### config.mk
export PLATFORM = asap7
export DESIGN_NAME = fast_ctrl_sequencer
export DESIGN_NICKNAME = d
export VERILOG_FILES = /design/src/rtl/fast_ctrl_sequencer.sv
export SDC_FILE = /design/constraint.sdc
export NUM_CORES = 1
export LEC_CHECK = 0
export ABC_AREA = 0
export BUFFER_PORTS_ARGS = -buffer_cell BUFx2_ASAP7_75t_R
export CORE_MARGIN = 2
export CORE_UTILIZATION = 57
export CORNER = BC
export CTS_CLUSTER_DIAMETER = 40
export DETAILED_ROUTE_END_ITERATION = 7
export GPL_TIMING_DRIVEN = 1
export PLACE_DENSITY = 0.84
export SLEW_MARGIN = 10
export SYNTH_ARGS = -nofsm -noshare
export SYNTH_HDL_FRONTEND = slang
export SYNTH_SLANG_ARGS = --single-unit
export TNS_END_PERCENT = 10
### constraint.sdc
# times in ps, capacitances in fF
create_clock -name clk_in -period 250 [get_ports clk_in]
set_input_delay 50 -clock clk_in [delete_from_list [all_inputs] [get_ports clk_in]]
set_output_delay 50 -clock clk_in [all_outputs]
set_load 2 [all_outputs]
### src/rtl/fast_ctrl_sequencer.sv
// fast_ctrl_sequencer: WTE / QIE-reset / module-reset fast-control generator for NCH channels,
// sourced from an internal BX counter or resynchronised external inputs, with a debounced reset button.
module fast_ctrl_sequencer #(
    parameter int NCH        = 4,
    parameter int ORBIT_LEN  = 3564,
    parameter int CNT_W      = 12,
    parameter int QIE_RST_BX = 0,
    parameter int WTE_BX     = 3500,
    parameter int PULSE_W    = 1,
    parameter int DEB_CYC    = 1024,
    parameter int RESET_LEN  = 16
) (
    input  logic             clk_in,
    input  logic             reset_in,
    input  logic             mode_select,
    input  logic             enable,
    input  logic [NCH-1:0]   chan_enable,
    input  logic             ext_wte_in,
    input  logic             ext_qie_reset_in,
    input  logic             reset_switch,
    output logic [NCH-1:0]   wte_out,
    output logic [NCH-1:0]   qie_reset_out,
    output logic             reset_out,
    output logic [CNT_W-1:0] bx_count,
    output logic             orbit_sync
);
    localparam int PC_W = $clog2(PULSE_W + 1);
    localparam int DC_W = $clog2(DEB_CYC + 2);
    localparam int RL_W = $clog2(RESET_LEN + 1);
    localparam logic [CNT_W-1:0] LAST = CNT_W'(ORBIT_LEN - 1);
    localparam logic [CNT_W-1:0] Q_BX = CNT_W'(QIE_RST_BX);
    localparam logic [CNT_W-1:0] W_BX = CNT_W'(WTE_BX);
    localparam logic [CNT_W-1:0] PW_B = CNT_W'(PULSE_W);
    localparam logic [PC_W-1:0]  PW_C = PC_W'(PULSE_W);

    logic [1:0]       wte_sy, qie_sy, sw_sy, mode_sy;
    logic             wte_prev, qie_prev, active_mode;
    logic [PC_W-1:0]  wte_cnt, qie_cnt, wte_cnt_next, qie_cnt_next;
    logic [DC_W-1:0]  deb_cnt, deb_next;
    logic [RL_W-1:0]  rst_cnt, rst_cnt_next;
    logic [CNT_W-1:0] bx_next, q_off, w_off;
    logic             wte_ext, qie_ext, wte_rise, qie_rise;
    logic             wrap, mode_next, fire, rst_next, wte_p, qie_p;

    always_comb begin
        wte_ext      = ~wte_sy[1];
        qie_ext      = ~qie_sy[1];
        wte_rise     = wte_ext & ~wte_prev & ~active_mode & (wte_cnt == '0);
        qie_rise     = qie_ext & ~qie_prev & ~active_mode & (qie_cnt == '0);
        wte_cnt_next = wte_rise ? PW_C : (wte_cnt != '0) ? wte_cnt - 1'b1 : '0;
        qie_cnt_next = qie_rise ? PW_C : (qie_cnt != '0) ? qie_cnt - 1'b1 : '0;
        // counter parks at DEB_CYC+1 so a held button fires only once
        fire         = sw_sy[1] && (deb_cnt == DC_W'(DEB_CYC));
        deb_next     = !sw_sy[1] ? '0 : (deb_cnt == DC_W'(DEB_CYC + 1)) ? deb_cnt : deb_cnt + 1'b1;
        rst_cnt_next = fire ? RL_W'(RESET_LEN) : (rst_cnt != '0) ? rst_cnt - 1'b1 : '0;
        rst_next     = rst_cnt_next != '0;
        wrap         = bx_count == LAST;
        // qie_cnt == PULSE_W marks the first cycle of an external QIE reset: realign the orbit
        bx_next      = (rst_next || wrap || qie_cnt == PW_C) ? '0 : bx_count + 1'b1;
        mode_next    = wrap ? mode_sy[1] : active_mode;
        q_off        = bx_next - Q_BX;
        w_off        = bx_next - W_BX;
        qie_p        = (mode_next && q_off < PW_B) || qie_cnt != '0;
        wte_p        = (mode_next && w_off < PW_B) || wte_cnt != '0;
    end

    always_ff @(posedge clk_in or posedge reset_in) begin
        if (reset_in) begin
            wte_sy        <= '1;
            qie_sy        <= '1;
            sw_sy         <= '0;
            mode_sy       <= '0;
            wte_prev      <= 1'b0;
            qie_prev      <= 1'b0;
            wte_cnt       <= '0;
            qie_cnt       <= '0;
            deb_cnt       <= '0;
            rst_cnt       <= '0;
            active_mode   <= 1'b0;
            bx_count      <= '0;
            orbit_sync    <= 1'b0;
            reset_out     <= 1'b0;
            wte_out       <= '0;
            qie_reset_out <= '0;
        end else begin
            wte_sy        <= {wte_sy[0], ext_wte_in};
            qie_sy        <= {qie_sy[0], ext_qie_reset_in};
            sw_sy         <= {sw_sy[0], reset_switch};
            mode_sy       <= {mode_sy[0], mode_select};
            wte_prev      <= wte_ext;
            qie_prev      <= qie_ext;
            wte_cnt       <= wte_cnt_next;
            qie_cnt       <= qie_cnt_next;
            deb_cnt       <= deb_next;
            rst_cnt       <= rst_cnt_next;
            active_mode   <= mode_next;
            bx_count      <= bx_next;
            orbit_sync    <= (bx_next == '0) && !rst_next;
            reset_out     <= rst_next;
            wte_out       <= (wte_p && enable && !rst_next) ? chan_enable : '0;
            qie_reset_out <= (qie_p && enable && !rst_next) ? chan_enable : '0;
        end
    end
endmodule

==> results.yml, run 1 <==
pwr:
  power_density_mw_per_mm2: 11800
  ir_drop_mv: 3.06
  p_leak_nw: 19.9
placement:
  dp_slack_ps: 11.6
  gp_congestion: 0.576
  place_hpwl_um: 462
  place_area_um2: 40.4
  port_buffers: 32
routing:
  vias_per_cell: 5.99
  vias: 2227
  drt_iter0_markers: 90
  drtPass1Iterations: 3
  routedWlPerCell_um: 1.56
  drt.antenna.violating_nets: 0
  drc: 0
  drt-total-wl_um: 581
die:
  chipWidth_um: 11.6
  core_um2: 55.1
  die_h_um: 11.6
  initial_utilization_pct: 60.1
  dieArea_um2: 135
  io_pins: 33
  fp-row-count: 27
global_route:
  grt_pass1_vias: 2022
  use_m2_pct: 11.9
  grt_max_degree: 25
  grtUsagem3_pct: 10.5
  overflow: 0
  track_usage_pct: 5.36
  grt_pass1_wl_um: 956
  grt_busiest_layer: "M2"
  grt_use_m4_pct: 2.32
timing:
  tightest_slew_ps: 95.0
  finClkSkew_ps: 6.63
  drv_slew: 0
  slew_headroom_pct: 70.3
  max_freq_mhz: 4170
  period_share_pct: 95.9
  setup_viol: 0
  period_needed_ps: 240
  finalHoldViolations: 0
  rsz0062_at_grt: "false"
  setup_tns_ps: 0
  setup_slack_ps: 10.3
final_layout:
  layout_common_cells: "51 x DFFASRHQNx1, 51 x TIEHIx1, 41 x BUFx2"
  fin_nets: 328
  n_antenna_cell: 0
  syn2layout_area_growth_pct: 25.0
  drive_gt1_share_pct: 32.4
  fin_area_um2: 41.4
logic_synthesis:
  synth_top_area_cell: "DFFASRHQNx1"
  synth.distinct_cells: 32
  ys_warn_count: 1
  synth_top_area_share_pct: 58.3
  synth_cells: 210
  synth.avg_cell_area_um2: 0.158
  synthTopCellsByArea: "DFFASRHQNx1 58%, AND3x1 5.3%, INVx1 5.1%"
  yosysSeqAreaShare_pct: 58.3
  synth-seq-cells: 51
  synth_area_um2: 33.1
clocking:
  root_buffer: "BUFx2"
  clk_latency_ps: 45
  htreeDepth: 2
  cts_inserted_buffers: 5
  clk_path_buf_depth: 2
  cts.clk_slew.worst_paths_ps: 38
  tritoncts: "built"
  clkSinkCount: 51
critical_path:
  rr_startpoint: "bx_count[1]$_DFF_PP0_"
  ff2ff_path_depth: 7
  ff2ff_setup_slack_ps: 10
  cp-end-kind: "register"
  critPathKind: "register to register"
  startpoint: "bx_count[1]$_DFF_PP0_"
  cp.required_ps: 280
  cp_data_arrival_time_ps: 270
  endpoint: "qie_reset_out[0]$_DFF_PP0_"
  worstPathMaxFanout: 8
  cp-start-kind: "register"
  r2r_end: "qie_reset_out[0]$_DFF_PP0_"
outcome:
  status: "completed"
flow_run:
  drv_cap: 0
min_path:
  min_path_type: "primary input to register"
how the worst min path moves through the flow:
stage	endpoint	start	depth (start not counted)
after floorplan	qie_prev$_DFF_PP0_	qie_sy[1]$_DFF_PP1_	0
after global placement	wte_prev$_DFF_PP0_	wte_sy[1]$_DFF_PP1_	0
after detailed placement	wte_prev$_DFF_PP0_	wte_sy[1]$_DFF_PP1_	0
after CTS	mode_sy[0]$_DFF_PP0_	mode_select	1
after global routing	mode_sy[0]$_DFF_PP0_	mode_select	2
final	sw_sy[0]$_DFF_PP0_	reset_switch	2
report_power, final:
group | total [mW] | switching [mW] | internal [mW]
clock | 0.142 | 0.104 | 0.0376
sequential | 0.235 | 0.0178 | 0.218
combinational | 0.110 | 0.0551 | 0.0549
total | 0.487 | 0.177 | 0.310
kinds of logic (layout without fill, tap and decap cells):
logic type | Yosys count | in the layout | share of synthesized area (%)
other cells | 1 | 51 | 0.132
buf+inv | 41 | 99 | 5.54
simple gates | 90 | 90 | 25.6
flops | 51 | 51 | 58.3
compound gates | 19 | 19 | 6.42
xor+xnor | 8 | 8 | 4.00
layout make-up:
type | count | area [µm²]
timing repair buffer | 51 | 3.94
sequential | 51 | 19.3
clock buffer | 5 | 0.365
tie | 51 | 2.23
inverter | 40 | 1.76
fill | 268 | 13.7
tap | 54 | 1.57
multi-input combinational | 117 | 11.9
clock inverter | 3 | 0.277
what timing repair did:
item	CTS	global route
hold buffers	0	4
setup buffers	0	1
hold endpoints to repair	0	4
setup endpoints to repair	0	4
gates resized for setup	0	1
per-stage QoR:
stage               hold slack (ps)  total power [mW]  cells  util (%)
finish                         12.0             0.487    372      75.2
global route                   10.1             0.506    372      75.2
CTS                           0.554             0.484    367      74.4
detailed placement             29.7             0.346    359      73.3
global placement               28.9             0.343    359      73.3
floorplan                      27.9             0.313    260         -
worst max-delay path, cell delays in order (launching register included):
cell and delay (ps):
DFFASRHQNx1 58, OR4x2 33, OR5x1 40, AND2x2 18, AND4x2 21, NAND3x1 17, AO22x2 22, AND2x2 16
synth_stat cells:
cell type and n:
DFFASRHQNx1 51, INVx1 39, AND3x1 20, AND2x2 16
NAND2x1 13, OR2x2 8, AND4x1 7, OAI21x1 6
AND5x1 5, OR3x1 5, AO21x1 4, NOR2x1 4
OA21x2 3, OR4x1 3, XNOR2x1 3, XNOR2x2 3
AND4x2 2, OA211x2 2, OR3x2 2, XOR2x2 2
AO22x1 1, AO22x2 1, AOI21x1 1, AOI22x1 1
BUFx2 1, INVx2 1, NAND3x1 1, OR3x4 1
OR4x2 1, OR5x1 1, OR5x2 1, TIEHIx1 1
layer usage:
layer | wire [µm] | vias up | share of wire [%]
M7 | 0 | - | 0
M1 | - | 847 | -
M2 | 215 | 1214 | 37
M6 | 0 | 0 | 0
M4 | 62 | 20 | 11
M3 | 288 | 146 | 50
M5 | 14 | 0 | 2.4
sequential cells by signal, summed over array words and instances (netlist names):
signal / cells
active_mode: 1
bx_count: 12
deb_cnt: 11
mode_sy: 2
orbit_sync: 1
qie_cnt: 1
qie_prev: 1
qie_reset_out: 4
qie_sy: 2
reset_out: 1
rst_cnt: 5
sw_sy: 2
wte_cnt: 1
wte_out: 4
wte_prev: 1
wte_sy: 2
(Power assumes the default switching activity.)
==> run 2, diff against run 1 <==
--- a/config.mk
+++ b/config.mk
@@ -14,6 +14,7 @@
 export DETAILED_ROUTE_END_ITERATION = 7
 export GPL_TIMING_DRIVEN = 1
 export PLACE_DENSITY = 0.84
+export RECOVER_POWER = 25
 export SLEW_MARGIN = 10
 export SYNTH_ARGS = -nofsm -noshare
 export SYNTH_HDL_FRONTEND = slang
==> results.yml, run 2 (synthesis results as in run 1) <==
outcome:
  status: "completed"
global_route:
  grt_max_degree: 25
  overflow: 0
  track_usage_pct: 5.36
  grt_pass1_vias: 2022
  grt_pass1_wl_um: 956
critical_path:
  worstPathMaxFanout: 8
  rr_startpoint: "bx_count[1]$_DFF_PP0_"
  critPathMaxStageDelay_ps: 58
  crit_top_cell: "AND2x2"
  critPathKind: "register to register"
  cp-end-kind: "register"
  cp_data_arrival_time_ps: 270
  cp-start-kind: "register"
  path_buf_inv: 0
  cp.required_ps: 280
  cpMaxStageDelayCell: "DFFASRHQNx1"
  worstPathCellList: "OR4x2, OR5x1, AND2x2, AND4x2, NAND3x1, AO22x2, AND2x2"
  startpoint: "bx_count[1]$_DFF_PP0_"
  cp_top_family: "simple AND/OR/NAND/NOR gates"
final_layout:
  largest_register: "bx_count"
  multi_input_area_um2: 11.9
  n_antenna_cell: 0
  drive_gt1_share_pct: 32.4
  instances_no_fill: 372
  syn2layout_area_growth_pct: 24.9
  largest_register_ffs: 12
  largestRegisters: "bx_count (12), deb_cnt (11), rst_cnt (5)"
  register_area_um2: 19.3
  fillers: 269
  fin_nets: 328
  layout_common_cells: "51 x DFFASRHQNx1, 51 x TIEHIx1, 42 x BUFx2"
die:
  dieArea_um2: 135
  io_pins: 33
  die_h_um: 11.6
  fp-row-count: 27
  initial_utilization_pct: 60.1
  chipWidth_um: 11.6
  core_um2: 55.1
placement:
  port_buffers: 32
  dp_cells: 359
  gp_congestion: 0.576
  place_hpwl_um: 462
clocking:
  tritoncts: "built"
  htreeDepth: 2
  cts_inserted_buffers: 5
  clk_latency_ps: 45
  clk_path_buf_depth: 2
  clkSinkCount: 51
  cts.clk_slew.worst_paths_ps: 38
  root_buffer: "BUFx2"
timing:
  finalHoldViolations: 0
  period_share_pct: 95.9
  max_freq_mhz: 4170
  setup_viol: 0
  tightest_slew_ps: 94.1
  setup_tns_ps: 0
  drv_slew: 0
  finClkSkew_ps: 6.64
  rsz0062_at_grt: "false"
  period_needed_ps: 240
  slew_headroom_pct: 70.6
  holdWs_ps: 12.0
routing:
  vias: 2228
  vias_per_cell: 5.99
  drc: 0
  drt.antenna.violating_nets: 0
  drt_iter0_markers: 90
  drt-total-wl_um: 581
  routedWlPerCell_um: 1.56
  drtPass1Iterations: 4
flow_run:
  drv_cap: 0
min_path:
  worstHoldStart: "reset_switch"
  min_path_type: "primary input to register"
pwr:
  p_leak_nw: 19.9
  power_density_mw_per_mm2: 11800
  ir_drop_mv: 3.06
-- run 2: report_power, final --
group / leakage, nW / switching (mW) / total, mW / internal, mW
Sequential: 5.39 / 0.0180 / 0.236 / 0.218
Clock: 0.429 / 0.104 / 0.142 / 0.0376
Combinational: 14.1 / 0.0551 / 0.110 / 0.0547
Total: 19.9 / 0.177 / 0.487 / 0.310
-- run 2: final cells by class --
cell class                 instances  area share (%)
sequential                        51            46.7
clock buffer                       5           0.880
multi-input combinational        117            28.8
tie                               51            5.39
clock inverter                     3           0.669
tap                               54            3.80
inverter                          40            4.26
timing repair buffer              51            9.47
-- run 2: worst paths after layout --
kind,endpoint,slack [ps],cells after the start
worst min-delay path,sw_sy[0]$_DFF_PP0_,12,2
worst max-delay path,qie_reset_out[0]$_DFF_PP0_,10,7
min in group asynchronous,sw_sy[0]$_DFF_PP0_,18,2
max in group asynchronous,qie_reset_out[0]$_DFF_PP0_,157,3
worst max register to register,qie_reset_out[0]$_DFF_PP0_,10,7
worst min register to register,wte_prev$_DFF_PP0_,29,0
-- run 2: worst reg2reg max path: cells and delay by family, from the launching register on --
kind               cells  stage delay [ps]
AOI/OAI and AO/OA      1               22
DFF                    1               58
and+or+nand+nor        6              147
-- run 2: per-stage QoR --
step / cell area (µm²) / util [%] / power (mW) / setup WS [ps]
final: 41.4 / 75.1 / 0.487 / 10.2
after global routing: 41.4 / 75.1 / 0.506 / 4.69
after CTS: 41.0 / 74.4 / 0.484 / 3.65
after detailed placement: 40.4 / 73.3 / 0.346 / 11.6
after global placement: 40.4 / 73.3 / 0.343 / 12.4
after floorplan: 35.3 / - / 0.313 / 11.8
-- run 2: per-layer routing --
| layer | wire [µm] | part of all wire, % | vias up | GRT usage [%] |
|---|---|---|---|---|
| M7 | 0 | 0 | - | 0 |
| M6 | 0 | 0 | 0 | 0 |
| M5 | 14 | 2.4 | 0 | 1.48 |
| M4 | 63 | 11 | 20 | 2.32 |
| M3 | 289 | 50 | 150 | 10.5 |
| M2 | 214 | 37 | 1211 | 11.9 |
| M1 | - | - | 847 | - |
-- run 2: what timing repair did --
action	CTS	global route
endpoints found under the hold margin	0	4
setup buffers	0	1
hold buffers	0	4
setup endpoints to repair	0	4
gates resized for setup	0	1
==> run 3, diff against run 2 <==
--- a/config.mk
+++ b/config.mk
@@ -8,13 +8,13 @@
 export ABC_AREA = 0
 export BUFFER_PORTS_ARGS = -buffer_cell BUFx2_ASAP7_75t_R
 export CORE_MARGIN = 2
-export CORE_UTILIZATION = 57
+export CORE_UTILIZATION = 59
 export CORNER = BC
+export CTS_BUF_LIST = BUFx4_ASAP7_75t_R
 export CTS_CLUSTER_DIAMETER = 40
 export DETAILED_ROUTE_END_ITERATION = 7
 export GPL_TIMING_DRIVEN = 1
-export PLACE_DENSITY = 0.84
-export RECOVER_POWER = 25
+export PLACE_DENSITY = 0.86
 export SLEW_MARGIN = 10
 export SYNTH_ARGS = -nofsm -noshare
 export SYNTH_HDL_FRONTEND = slang
==> results.yml, run 3 (synthesis results as in run 1) <==
outcome:
  status: "completed"
clocking:
  ctsResizeCount: 0
  cts.clk_slew.worst_paths_ps: 20
  tritoncts: "built"
  cts_inserted_buffers: 5
  root_buffer: "BUFx4"
  clkSinkCount: 51
  clk_latency_ps: 43
  clk_path_buf_depth: 2
  htreeDepth: 2
critical_path:
  cpMaxStageDelayCell: "DFFASRHQNx1"
  critPathMaxStageDelay_ps: 54
  cp_data_arrival_time_ps: 272
  crit_top_cell: "AND5x1"
  cp_top_family: "simple AND/OR/NAND/NOR gates"
  worstPathMaxFanout: 5
  cp-end-kind: "register"
  critPathKind: "register to register"
  worstPathCellList: "BUFx3, OR3x4, XNOR2x2, AND5x1, AND5x1, AO22x2, AND2x2"
  cp-start-kind: "register"
  path_buf_inv: 1
  cp.required_ps: 281
global_route:
  grt_max_degree: 42
  grt_pass1_vias: 2059
  overflow: 0
  track_usage_pct: 5.31
  grt_pass1_wl_um: 938
routing:
  drtPass1Iterations: 3
  vias: 2185
  drc: 0
  routedWlPerCell_um: 1.53
  wl_m2_um: 203
  drt_iter0_markers: 43
  drt-total-wl_um: 561
  drt.antenna.violating_nets: 0
  routed-wl-m3_um: 288
  vias_per_cell: 5.97
  routed-wl-m4_um: 53
final_layout:
  fin_nets: 322
  n_antenna_cell: 0
  syn2layout_area_growth_pct: 24.0
  instances_no_fill: 366
  largest_register: "bx_count"
  fin_area_um2: 41.1
  register_area_um2: 19.3
  largest_register_ffs: 12
  layout_common_cells: "51 x DFFASRHQNx1, 51 x TIEHIx1, 39 x INVx1"
  multi_input_area_um2: 11.9
  largestRegisters: "bx_count (12), deb_cnt (11), rst_cnt (5)"
  drive_gt1_share_pct: 30.8
  fillers: 275
timing:
  max_freq_mhz: 4130
  setup_viol: 0
  rsz0062_at_grt: "false"
  finClkSkew_ps: 2.91
  tightest_slew_ps: 69.5
  slew_headroom_pct: 78.3
  setup_tns_ps: 0
  drv_slew: 0
  finalHoldViolations: 0
  period_share_pct: 96.7
  period_needed_ps: 242
pwr:
  ir_drop_mv: 3.11
  power_density_mw_per_mm2: 12000
  p_leak_nw: 19.7
die:
  fp-row-count: 27
  core_um2: 53.9
  die_h_um: 11.5
  chipWidth_um: 11.5
  dieArea_um2: 132
  initial_utilization_pct: 61.4
  io_pins: 33
placement:
  place_hpwl_um: 451
  port_buffers: 32
  place_area_um2: 40.2
  dp_cells: 356
  gp_congestion: 0.568
flow_run:
  drv_cap: 0
min_path:
  min_path_type: "primary input to register"
-- run 3: changes by cell type in the layout (fill, tap and decap cells not counted), sizes merged --
cell and delta:
INV -1, BUF -5
-- run 3: report_power, final --
group / switching, mW / total, mW / internal [mW]
Clock: 0.0924 / 0.153 / 0.0603
Combinational: 0.0540 / 0.105 / 0.0512
Sequential: 0.0186 / 0.236 / 0.218
-- run 3: cell type report --
class	instances	share of cell area, %
well taps	54	3.83
repair buffers	45	8.59
tie cells	51	5.43
clock inverters	2	0.284
inverters	40	4.29
clock buffers	6	1.49
flip-flops and latches	51	47.1
multi-input cells	117	29.0
-- run 3: through the flow --
step / util, % / hold slack [ps] / setup slack (ps) / total power [mW]
floorplan: - / 27.9 / 11.8 / 0.313
global placement: 74.5 / 29.0 / 12.2 / 0.342
detailed placement: 74.5 / 30.2 / 9.39 / 0.345
CTS: 75.9 / 3.27 / 6.07 / 0.492
global route: 76.2 / 1.56 / 3.80 / 0.511
finish: 76.2 / 3.84 / 8.14 / 0.494
-- run 3: worst reg2reg max path, stage delays in order (launching register included) --
cell	delay, ps
DFFASRHQNx1	54
BUFx3	20
OR3x4	35
XNOR2x2	24
AND5x1	31
AND5x1	31
AO22x2	19
AND2x2	16
-- run 3: what timing repair did --
item,CTS,global route
hold buffers,0,0
endpoints found under the setup margin,0,4
setup buffers,0,2
-- run 3: routing by layer --
metal	vias up	part of all wire (%)	GRT usage, %
M1	833	-	-
M2	1187	36	11.5
M3	140	51	11.0
M4	25	9.4	1.88
M5	0	2.7	1.50
M6	0	0	0
M7	-	0	0
-- run 3: path summary, 6_finish.rpt --
path | cells past startpoint | to | startpoint | slack (ps)
worst min-delay path | 1 | qie_sy[0]$_DFF_PP1_ | ext_qie_reset_in | 4
worst min register to register | 0 | wte_prev$_DFF_PP0_ | wte_sy[1]$_DFF_PP1_ | 29
worst max-delay path | 7 | wte_out[0]$_DFF_PP0_ | bx_count[0]$_DFF_PP0_ | 8
max in group asynchronous | 3 | wte_sy[1]$_DFF_PP1_ | reset_in | 164
worst max register to register | 7 | wte_out[0]$_DFF_PP0_ | bx_count[0]$_DFF_PP0_ | 8
min in group asynchronous | 2 | sw_sy[0]$_DFF_PP0_ | reset_in | 19
